===== src/rtl/seq_pattern_tx_pkg.sv =====
// Shared definitions for the serial pattern transmitter: FSM state encoding,
// which matches the 2-bit y code the sequence detector also uses.
package seq_pattern_tx_pkg;

  typedef enum logic [1:0] {
    ST_IDLE = 2'b00,
    ST_SEND = 2'b01,
    ST_GAP  = 2'b10,
    ST_DONE = 2'b11
  } tx_state_e;

endpackage


===== src/rtl/piso_shift.sv =====
// Parallel-load, MSB-first shift register with asynchronous active-low clear.
// Load takes priority over shift.
module piso_shift #(
  parameter int unsigned W = 8
) (
  input  logic         clk,
  input  logic         clr_n,
  input  logic         load,
  input  logic         shift,
  input  logic [W-1:0] din,
  output logic         msb
);

  logic [W-1:0] sr;

  always_ff @(posedge clk or negedge clr_n) begin
    if (!clr_n) begin
      sr <= '0;
    end else if (load) begin
      sr <= din;
    end else if (shift) begin
      sr <= {sr[W-2:0], 1'b0};
    end
  end

  assign msb = sr[W-1];

endmodule


===== src/rtl/seq_pattern_tx.sv =====
// Serial pattern transmitter: accepts pattern/len/reps over valid/ready and
// shifts the pattern out MSB-first, with optional idle gaps between repeats.
module seq_pattern_tx
  import seq_pattern_tx_pkg::*;
#(
  parameter  int unsigned W     = 8,
  parameter  int unsigned REP_W = 4,
  parameter  int unsigned GAP   = 1,
  localparam int unsigned LW    = $clog2(W + 1)
) (
  input  logic             clk,
  input  logic             rst,
  input  logic             start_valid,
  output logic             start_ready,
  input  logic [W-1:0]     pattern,
  input  logic [LW-1:0]    len,
  input  logic [REP_W-1:0] reps,
  input  logic             abort,
  output logic             bit_out,
  output logic             bit_valid,
  output logic             done,
  output logic [1:0]       y
);

  localparam int unsigned     GW       = $clog2(GAP + 2);
  localparam logic [GW-1:0]   GAP_INIT = (GAP > 0) ? GW'(GAP - 1) : '0;

  tx_state_e        state, state_nx;
  logic [W-1:0]     pat_q, aligned_in, sr_din;
  logic [LW-1:0]    len_q, bit_cnt;
  logic [REP_W-1:0] rep_cnt;
  logic [GW-1:0]    gap_cnt;
  logic             take, last_bit, more_reps, reload;
  logic             sr_load, sr_shift, sr_msb;

  // Left-align so pattern[len-1] lands in the shift register MSB.
  assign aligned_in = pattern << (LW'(W) - len);
  assign take       = (state == ST_IDLE) && start_valid && !abort;
  assign last_bit   = (bit_cnt == LW'(1));
  assign more_reps  = (rep_cnt > REP_W'(1));

  always_ff @(posedge clk or negedge rst) begin
    if (!rst) begin
      state <= ST_IDLE;
    end else begin
      state <= state_nx;
    end
  end

  always_comb begin
    state_nx = state;
    reload   = 1'b0;
    unique case (state)
      ST_IDLE: begin
        if (take) state_nx = (len == '0) ? ST_DONE : ST_SEND;
      end
      ST_SEND: begin
        if (abort) begin
          state_nx = ST_IDLE;
        end else if (last_bit) begin
          if (!more_reps) begin
            state_nx = ST_DONE;
          end else if (GAP > 0) begin
            state_nx = ST_GAP;
          end else begin
            reload = 1'b1;
          end
        end
      end
      ST_GAP: begin
        if (abort) begin
          state_nx = ST_IDLE;
        end else if (gap_cnt == '0) begin
          state_nx = ST_SEND;
          reload   = 1'b1;
        end
      end
      ST_DONE: state_nx = ST_IDLE;
      default: state_nx = ST_IDLE;
    endcase
  end

  assign sr_load  = (take && (len != '0)) || reload;
  assign sr_din   = take ? aligned_in : pat_q;
  assign sr_shift = (state == ST_SEND) && !abort;

  piso_shift #(.W(W)) u_shift (
    .clk   (clk),
    .clr_n (rst),
    .load  (sr_load),
    .shift (sr_shift),
    .din   (sr_din),
    .msb   (sr_msb)
  );

  // Repeat count is consumed on each reload, whether back-to-back or after a gap.
  always_ff @(posedge clk or negedge rst) begin
    if (!rst) begin
      pat_q   <= '0;
      len_q   <= '0;
      bit_cnt <= '0;
      rep_cnt <= '0;
      gap_cnt <= '0;
    end else begin
      if (take) begin
        pat_q   <= aligned_in;
        len_q   <= len;
        bit_cnt <= len;
        rep_cnt <= (reps == '0) ? REP_W'(1) : reps;
      end else if (reload) begin
        bit_cnt <= len_q;
        rep_cnt <= rep_cnt - REP_W'(1);
      end else if (state == ST_SEND) begin
        bit_cnt <= bit_cnt - LW'(1);
      end

      if (state == ST_SEND) begin
        gap_cnt <= GAP_INIT;
      end else if ((state == ST_GAP) && (gap_cnt != '0)) begin
        gap_cnt <= gap_cnt - GW'(1);
      end
    end
  end

  always_comb begin
    y           = state;
    start_ready = (state == ST_IDLE);
    bit_valid   = (state == ST_SEND);
    bit_out     = (state == ST_SEND) && sr_msb;
    done        = (state == ST_DONE);
  end

endmodule

===== config.mk =====
export PLATFORM = asap7
export DESIGN_NAME = seq_pattern_tx
export DESIGN_NICKNAME = d
export VERILOG_FILES = /design/src/rtl/seq_pattern_tx_pkg.sv /design/src/rtl/piso_shift.sv /design/src/rtl/seq_pattern_tx.sv
export SDC_FILE = /design/constraint.sdc
export NUM_CORES = 1
export LEC_CHECK = 0
export ABC_AREA = 1
export BUFFER_PORTS_ARGS = -buffer_cell BUFx2_ASAP7_75t_R
export CAP_MARGIN = 40
export CORE_MARGIN = 1.2
export CORE_UTILIZATION = 64
export CORNER = TC
export DETAILED_ROUTE_END_ITERATION = 10
export GPL_TIMING_DRIVEN = 0
export PLACE_DENSITY_LB_ADDON = 0.05
export SYNTH_ARGS = -nofsm -noshare
export SYNTH_HDL_FRONTEND = slang
export SYNTH_SLANG_ARGS = --single-unit

===== constraint.sdc =====
# times in ps, capacitances in fF
create_clock -name clk -period 710 [get_ports clk]
set_input_delay 35.5 -clock clk [delete_from_list [all_inputs] [get_ports clk]]
set_output_delay 35.5 -clock clk [all_outputs]
set_load 2 [all_outputs]

==> flow_summary_export.csv, run 1 <==
group,metric,value,unit
synth,synth_top_area_frac,0.3738,
floorplanning,io_pins,26,
clock_tree,clk_pin_slew_worst_paths,33,ps
synth,syn_area,32.46,um2
pwr,ir_worst_vdd,1.522,mV
placement,dp_hpwl,428.6,um
drt,wire_per_inst,1.433,um
drt,wl_m2,186,um
clock_tree,clock-sinks,32,
min_path,hold_class,"in2async",
floorplanning,fp.coreArea,47.75,um2
timing,min_period_over_period,0.4578,
drt,route.m4.wl,37,um
timing,setup_ws,384.9,ps
timing,slew_headroom,0.5719,
floorplanning,dieArea,90.65,um2
synth,synth-seq-cells,32,
grt,grt_pass1_wl,916,um
synth,synth-adder-area-share,0,
floorplanning,row_count,25,
clock_tree,clk_path_buf_depth,2,
final_layout,register_area,12.13,um2
timing,slew_viol_final,0,
job,drv_cap,0,
drt,drt_pass1_iterations,4,
final_layout,areaGrowthSynthToFinish,16.71,%
clock_tree,cts_hold_buf,2,
clock_tree,cts_resized,0,
synth,avgSynthCellArea,0.1288,um2
setup_path,r2r_cells,9,
final_layout,layout_common_cells,"36 x INVx1, 36 x BUFx2, 33 x OAI21x1",
final_layout,drive_above_1_share,0.2524,
synth,synth-xor-area-share,0.02965,
timing,max_freq,3076,MHz
setup_path,crit_required,745,ps
final_layout,n_antenna_cell,0,
clock_tree,postCtsSetupBuffers,0,
pwr,p_per_area,7185,nW/um2
clock_tree,cts_made_buffers,5,
final_layout,final_cells,367,
clock_tree,cts_max_level,2,
final_layout,fin_nets,336,
grt,gr-usage-all-layers,0.07909,
final_layout,multi_input_area,17.70,um2
timing,whs,0.4580,ps
synth,synthSimpleGateAreaFrac,0.2408,
drt,routed_wl,526,um
timing,rsz0062_at_grt,"false",
grt,overflow,0,
timing,min_period,325.1,ps
final_layout,fillCellCount,261,
placement,pre_cts_slack,391.9,ps
clock_tree,cts_tree,"built",
timing,setup_violations,0,
synth,ys_types,30,
drt,drc,0,
grt,grt_pass1_vias,2135,
setup_path,crit_fanout,9,
timing,skew,5.850,ps
placement,gp_congestion,0.5574,
clock_tree,clk_latency,53,ps
synth,synth_compound_area_frac,0.2749,
status,status,"finished clean",
drt,avgViaCountPerCell,6.144,
setup_path,crit_arrival,360,ps
synth,yosysTopAreaCell,"DFFASRHQNx1",
floorplanning,start_util,0.6797,
setup_path,start_kind,"flip-flop",
floorplanning,die_h,9.521,um
setup_path,end_kind,"flip-flop",
floorplanning,die_w,9.521,um
timing,setup_tns,0,ps
synth,synth_seq_area_share,0.3738,
placement,dp.cells,357,
drt,wl_m3,275,um
timing,finalHoldViolations,0,
clock_tree,cts_root_buffer,"BUFx2",
placement,io_buffers,24,
synth,synth_warnings,1,
synth,syn-instance-count,252,
synth,synth_comb_area_leader,"compound AO/OA/AOI/OAI gates",
timing,worst_pin_slew,137.0,ps
drt,ant_nets,0,
pwr,power_leakage,25.29,nW
drt,drt_iter0_drc,24,
grt,grt_start_max_net_pins,33,
drt,num_vias,2255,
pwr,p_total,272.2,uW
synth,yosys-top-cells-area,"DFFASRHQNx1 37%, OAI21x1 12%, NOR2x1 6.7%",
setup_path,crit_type,"reg2reg",
logic make-up after synthesis:
logic type / after synthesis
and+or+nand+nor: 85
AOI/OAI and AO/OA: 80
other: 1
buffers and inverters: 48
DFF: 32
xor gates and xnor gates: 6
metrics by stage:
stage	area, um2	util
global route	37.88	0.7933
detailed placement	37.02	0.7753
floorplan	33.81	-
global placement	37.02	0.7753
CTS	37.88	0.7933
finish	37.88	0.7933
Yosys cell counts:
cell type,count
AND2x2,14
AND3x1,9
AO21x1,18
AO22x1,1
AOI211x1,2
AOI21x1,15
AOI22x1,1
BUFx2,4
BUFx3,1
BUFx4f,1
BUFx6f,1
DFFASRHQNx1,32
INVx1,36
INVx2,2
INVx3,1
INVx4,2
NAND2x1,22
NAND2x2,3
NAND3x1,1
NOR2x1,25
NOR2x2,2
OA211x2,4
OA21x2,5
OAI21x1,33
OAI22x1,1
OR3x1,8
OR4x1,1
TIEHIx1,1
XNOR2x2,1
XOR2x2,5
per-layer routing:
layer / vias to the layer above / part of all wire / track usage
M7: - / 0 / 0
M6: 0 / 0 / 0
M5: 0 / 0.051 / 0.03039
M4: 27 / 0.070 / 0.02237
M3: 110 / 0.52 / 0.1633
M2: 1207 / 0.35 / 0.1692
M1: 911 / - / -
report_power, final:
part / switching [mW] / internal (mW)
combinational: 0.0813 / 0.0620
sequential: 0.0163 / 0.0792
clock: 0.0184 / 0.0150
sequential cells by signal, indices dropped and copies added, names as in the netlist:
signal	count
len_q	4
gap_cnt	2
pat_q	8
y	2
bit_cnt	4
u_shift.sr	8
rep_cnt	4
cell type report:
class,instances,area share
repair buffers,26,0.05004
well taps,50,0.03849
tie cells,32,0.03695
clock inverters,1,0.001925
inverters,41,0.05119
clock buffers,7,0.01694
multi-input cells,171,0.4673
flip-flops and latches,32,0.3202
plain buffers,7,0.01694
worst max-delay path, stage by stage (launching register included):
cell         delay, ps
DFFASRHQNx1         87
AND2x2              35
BUFx4f              24
NAND2x2             25
INVx2               23
AOI21x1             32
NAND2x1             29
INVx3               21
NAND2x1             12
NAND2x1             14
worst paths after layout:
kind | startpoint | endpoint | slack, ps
max | y[1] | u_shift.sr[5] | 385
min | rst | u_shift.sr[6] | 0.5
max reg2reg | y[1] | u_shift.sr[5] | 385
min reg2reg | len_q[0] | len_q[0] | 55
max in group asynchronous | rst | bit_cnt[1] | 675
min in group clk | len[2] | len_q[2] | 13
(Power assumes the default switching activity.)
==> inputs of run 2 (changes only) <==
- ABC_AREA: 1 -> 0
- CORE_UTILIZATION: 64 -> 53
- clock period: 710 -> 260 ps (I/O delays scaled with it)
==> run 2 against run 1 <==
Worst hold slack better by 3.0 ps. Cell area up 3.2%. First-iteration DRC count is 130% higher. Worst setup slack worse by 380 ps. Clock skew is 1.7 ps lower. Synthesized cell count is 9.9% lower. Sequential power grew to 2.9 times the previous value. Final cell count is 1.1% lower. Combinational power grew to 2.5 times the previous value. Clock-buffer cell count is 1 higher. Sequential share of layout area down 1.0 points. Utilization is 12 points lower. Critical path type unchanged. Largest power group unchanged.
==> flow_summary_export.csv, run 2 <==
group,metric,value,unit
synth,synth_comb_area_leader,"compound AO/OA/AOI/OAI gates",
synth,syn-instance-count,227,
placement,pre_cts_slack,-11.48,ps
final_layout,largest_registers,"pat_q: 8 flops, u_shift.sr: 8 flops",
setup_path,crit_type,"reg2reg",
timing,max_freq,3943,MHz
drt,drc,0,
synth,avgSynthCellArea,0.1401,um2
synth,synth_top_area_frac,0.3813,
drt,route.m4.wl,58,um
final_layout,drive_above_1_share,0.4007,
drt,num_vias,2442,
synth,postSynth.asyncResetShare,1.000,
status,status,"finished clean",
final_layout,fin_util,0.6745,
synth,synth_warnings,1,
clock_tree,clock-sinks,32,
grt,grt_pass1_vias,2235,
pwr,power_leakage,28.32,nW
pwr,ir_worst_vdd,3.931,mV
clock_tree,clk_pin_slew_worst_paths,29,ps
timing,whs,3.476,ps
placement,gp_congestion,0.5765,
synth,yosysTopAreaCell,"DFFASRHQNx1",
drt,drt_iter0_drc,56,
synth,synthSimpleGateAreaFrac,0.2420,
synth,synth.most_common_cell,"DFFASRHQNx1",
clock_tree,cts_tree,"built",
synth,synth-adder-area-share,0,
grt,grt_start_max_net_pins,33,
setup_path,crit_fanout,10,
final_layout,layout_common_cells,"42 x BUFx2, 32 x DFFASRHQNx1, 32 x TIEHIx1",
final_layout,final_common_cell,"BUFx2",
synth,syn_area,31.81,um2
synth,ys_types,37,
grt,gr-usage-all-layers,0.07658,
pwr,p_per_area,18560,nW/um2
timing,rsz0062_at_grt,"true",
job,drv_cap,0,
floorplanning,dieArea,103.0,um2
floorplanning,die_h,10.15,um
clock_tree,clk_latency,50,ps
timing,slew_headroom,0.5613,
final_layout,final_cells,363,
final_layout,fin_nets,326,
drt,ant_nets,0,
floorplanning,start_util,0.5488,
setup_path,crit_arrival,287,ps
floorplanning,row_count,28,
final_layout,fillCellCount,343,
final_layout,stdcell_area,39.10,um2
timing,worst_pin_slew,140.4,ps
timing,setup_ws,6.390,ps
drt,avgViaCountPerCell,6.727,
timing,setup_violations,0,
clock_tree,cts_root_buffer,"BUFx2",
placement,place_area,36.55,um2
min_path,hold_class,"in2reg",
clock_tree,cts_max_level,2,
drt,wl_m2,245,um
synth,synth-seq-cells,32,
final_layout,areaGrowthSynthToFinish,22.91,%
timing,slew_viol_final,0,
clock_tree,clk_path_buf_depth,2,
placement,dp.cells,338,
timing,finalHoldViolations,0,
final_layout,n_antenna_cell,0,
clock_tree,cts_made_buffers,5,
timing,min_period_over_period,0.9754,
floorplanning,die_w,10.15,um
floorplanning,fp.coreArea,57.97,um2
placement,io_buffers,24,
synth,synth_seq_area_share,0.3813,
drt,wire_per_inst,1.711,um
synth,yosys_most_used_dff,"DFFASRHQNx1",
synth,synthTopCellsByCount,"32 x DFFASRHQNx1, 20 x AO21x1, 19 x INVx1",
setup_path,end_kind,"flip-flop",
drt,routed_wl,621,um
setup_path,start_kind,"flip-flop",
synth,synth-xor-area-share,0.04033,
timing,skew,4.123,ps
grt,overflow,0,
setup_path,crit_required,293,ps
placement,dp_hpwl,458.5,um
drt,drt_pass1_iterations,4,
drt,wl_m3,297,um
floorplanning,io_pins,26,
grt,grt_pass1_wl,1011,um
synth,yosys-top-cells-area,"DFFASRHQNx1 38%, AO21x1 5.5%, OA211x2 5.5%",
synth,synth_compound_area_frac,0.2557,
timing,min_period,253.6,ps
## run 2: cell families after synthesis
group | after synthesis
other cells | 1
compound gates | 71
simple gates | 81
xor+xnor | 8
flops | 32
buf+inv | 34
## run 2: cell type report
| type | count | area, um2 | area share |
|---|---|---|---|
| Buffer | 13 | 1.735 | 0.04437 |
| Tie cell | 32 | 1.400 | 0.03579 |
| Inverter | 21 | 1.035 | 0.02647 |
| Tap cell | 56 | 1.633 | 0.04176 |
| Multi-Input combinational cell | 160 | 17.25 | 0.4411 |
| Sequential cell | 32 | 12.13 | 0.3102 |
| Clock buffer | 8 | 0.6853 | 0.01752 |
| Timing Repair Buffer | 41 | 3.237 | 0.08277 |
## run 2: critical path, stage by stage (launching register included)
cell         delay, ps
DFFASRHQNx1         76
INVx2               23
AND5x2              46
BUFx6f              26
NOR3x2              22
AO21x1              27
OAI21x1             12
## run 2: path summary, 6_finish.rpt
| check | startpoint | endpoint | slack, ps | cells past startpoint |
|---|---|---|---|---|
| min in group asynchronous | rst | u_shift.sr[5] | 13 | 3 |
| worst min register to register | pat_q[2] | pat_q[2] | 54 | 1 |
| worst max-delay path | y[1] | bit_cnt[3] | 6 | 6 |
| worst min-delay path | start_valid | y[1] | 3 | 3 |
| max in group asynchronous | rst | u_shift.sr[0] | 174 | 4 |
| worst max register to register | y[1] | bit_cnt[3] | 6 | 6 |
## run 2: metal layers
metal  vias to the layer above  track usage  part of all wire
M3                         141       0.1511              0.48
M1                         937            -                 -
M2                        1342       0.1781              0.39
M7                           -            0                 0
M5                           0      0.02263             0.032
M6                           0            0                 0
M4                          22      0.02056             0.093
## run 2: timing repair
item | CTS | global route
hold buffers | 8 | 0
hold endpoints to repair | 37 | 0
pin swaps | 1 | 1
cloned | 0 | 0
endpoints found under the setup margin | 5 | 6
gates resized for setup | 2 | 5
setup buffers | 3 | 6
## run 2: power by group
part | total [mW] | switching [mW] | internal [mW]
logic | 0.363 | 0.157 | 0.206
registers | 0.276 | 0.0499 | 0.226
clock network | 0.0862 | 0.0464 | 0.0398
total | 0.726 | 0.253 | 0.473
## run 2: through the flow
step	setup TNS, ps	power (mW)
floorplan	0	0.5674
global placement	-15.82	0.6149
detailed placement	-15.98	0.6163
CTS	0	0.7120
global route	-1.021	0.7528
finish	0	0.7258
==> inputs of run 3 (changes only) <==
- MAX_ROUTING_LAYER: default -> M5
==> run 3 against run 2 <==
Wire length down 0.32%. Worst setup slack lost 0.24 ps. Combinational power hardly changed. Critical endpoint unchanged. Largest power group unchanged.
==> flow_summary_export.csv, run 3 (synthesis gave the netlist of run 2 again) <==
group,metric,value,unit
final_layout,n_antenna_cell,0,
placement,dp_hpwl,458.5,um
floorplanning,io_pins,26,
setup_path,start_kind,"flip-flop",
setup_path,cp_slowest_stage_delay,62,ps
setup_path,r2r-start,"y[0]",
setup_path,end_kind,"flip-flop",
status,status,"finished clean",
timing,min_period,253.9,ps
min_path,hold_end,"y[1]",
timing,slew_viol_final,0,
drt,routed_wl,619,um
final_layout,largest_registers,"pat_q: 8 flops, u_shift.sr: 8 flops",
floorplanning,dieArea,103.0,um2
floorplanning,start_util,0.5488,
grt,overflow,0,
clock_tree,clock-sinks,32,
timing,slew_headroom,0.5630,
timing,finalHoldViolations,0,
grt,grt_pass1_vias,2223,
clock_tree,cts_root_buffer,"BUFx2",
drt,wire_per_inst,1.710,um
drt,num_vias,2392,
setup_path,crit_required,293,ps
min_path,hold_start,"start_valid",
final_layout,layout_common_cells,"42 x BUFx2, 32 x DFFASRHQNx1, 32 x TIEHIx1",
floorplanning,fp.coreArea,57.97,um2
setup_path,crit_family,"buffers and inverters",
setup_path,path_cells,"BUFx6f -> INVx8 -> OR4x1 -> BUFx6f -> BUFx12f -> OA211x2 -> OAI21x1",
clock_tree,clk_pin_slew_worst_paths,29,ps
clock_tree,clk_path_buf_depth,2,
final_layout,drive_above_1_share,0.3987,
setup_path,slowest_stage,"DFFASRHQNx1",
timing,rsz0062_at_grt,"true",
clock_tree,cts_tree,"built",
setup_path,regToRegSetupSlack,6,ps
placement,gp_congestion,0.6047,
setup_path,path_depth,7,
pwr,power_leakage,28.21,nW
drt,ant_nets,0,
setup_path,cp_num_buf_inv,4,
drt,drt_iter0_drc,45,
setup_path,r2r_end,"bit_cnt[3]",
clock_tree,cts_max_level,2,
final_layout,areaGrowthSynthToFinish,22.64,%
setup_path,cpMostUsedCell,"BUFx6f",
setup_path,crit_fanout,8,
min_path,hold_path_depth,3,
placement,io_buffers,24,
final_layout,fillCellCount,341,
timing,max_freq,3939,MHz
setup_path,r2r_cells,7,
final_layout,final_common_cell,"BUFx2",
pwr,p_per_area,18540,nW/um2
final_layout,fin_nets,325,
setup_path,crit_type,"reg2reg",
clock_tree,clk_latency,50,ps
timing,min_period_over_period,0.9764,
floorplanning,die_w,10.15,um
job,drv_cap,0,
drt,drt_pass1_iterations,3,
clock_tree,cts_made_buffers,5,
grt,gr-usage-all-layers,0.09994,
drt,avgViaCountPerCell,6.608,
floorplanning,die_h,10.15,um
grt,grt_start_max_net_pins,33,
timing,setup_violations,0,
placement,pre_cts_slack,-11.54,ps
final_layout,fin_util,0.6730,
floorplanning,row_count,28,
timing,setup_ws,6.145,ps
min_path,hold_class,"in2reg",
timing,worst_pin_slew,139.9,ps
grt,grt_pass1_wl,1015,um
setup_path,crit_arrival,287,ps
drt,drc,0,
timing,skew,4.167,ps
pwr,ir_worst_vdd,3.948,mV
-- run 3: cell count changes in the layout (fill, tap and decap cells not counted), sizes merged --
cell,change
BUF,-1
-- run 3: per-stage QoR --
step | instances | setup TNS, ps | hold WS (ps) | instance area (um2) | power [mW]
floorplan | 258 | 0 | -8.163 | 33.17 | 0.5674
global placement | 338 | -15.94 | 42.89 | 36.55 | 0.6149
detailed placement | 338 | -16.10 | 42.50 | 36.55 | 0.6163
CTS | 357 | 0 | 1.954 | 38.24 | 0.7120
global route | 362 | -2.438 | 2.465 | 39.02 | 0.7500
finish | 362 | 0 | 3.059 | 39.02 | 0.7233
-- run 3: layout make-up --
cell class	instances	area (um2)	share of cell area
Inverter	21	1.035	0.02653
Buffer	13	1.735	0.04447
Tap cell	56	1.633	0.04185
Clock buffer	8	0.6853	0.01756
Tie cell	32	1.400	0.03587
Multi-Input combinational cell	160	17.25	0.4421
Timing Repair Buffer	40	3.149	0.08072
Sequential cell	32	12.13	0.3109
-- run 3: how the worst max path moves through the flow --
stage                     slack (ps)  from    endpoint
final                              6  y[0]  bit_cnt[3]
after global routing              -2  y[0]  bit_cnt[3]
after CTS                          1  y[1]  bit_cnt[3]
after detailed placement         -12  y[1]  bit_cnt[3]
after global placement           -11  y[1]  bit_cnt[3]
after floorplan                    1  y[1]  bit_cnt[3]
-- run 3: power by group --
part | internal (mW) | total (mW) | switching, mW | leakage (nW)
Sequential | 0.226 | 0.277 | 0.0502 | 5.43
Clock | 0.0398 | 0.0865 | 0.0467 | 0.716
Combinational | 0.204 | 0.360 | 0.156 | 22.1
Total | 0.470 | 0.723 | 0.253 | 28.2
-- run 3: per-layer routing --
layer | share of wire | wire (um) | GRT usage
M2 | 0.40 | 248 | 0.1828
M3 | 0.49 | 301 | 0.1511
M5 | 0.032 | 20 | 0.02263
M4 | 0.079 | 49 | 0.01573
M7 | 0 | 0 | -
M6 | 0 | 0 | -
-- run 3: what timing repair did --
item                                    CTS  global route
hold buffers                              8             0
gates resized for setup                   2             5
endpoints found under the setup margin    5             6
hold endpoints to repair                 37             0
pin swaps                                 1             1
setup buffers                             3             5
-- run 3: worst min-delay path, cell delays in order --
cell and delay, ps:
BUFx2 19, AO21x1 20, AO32x1 19
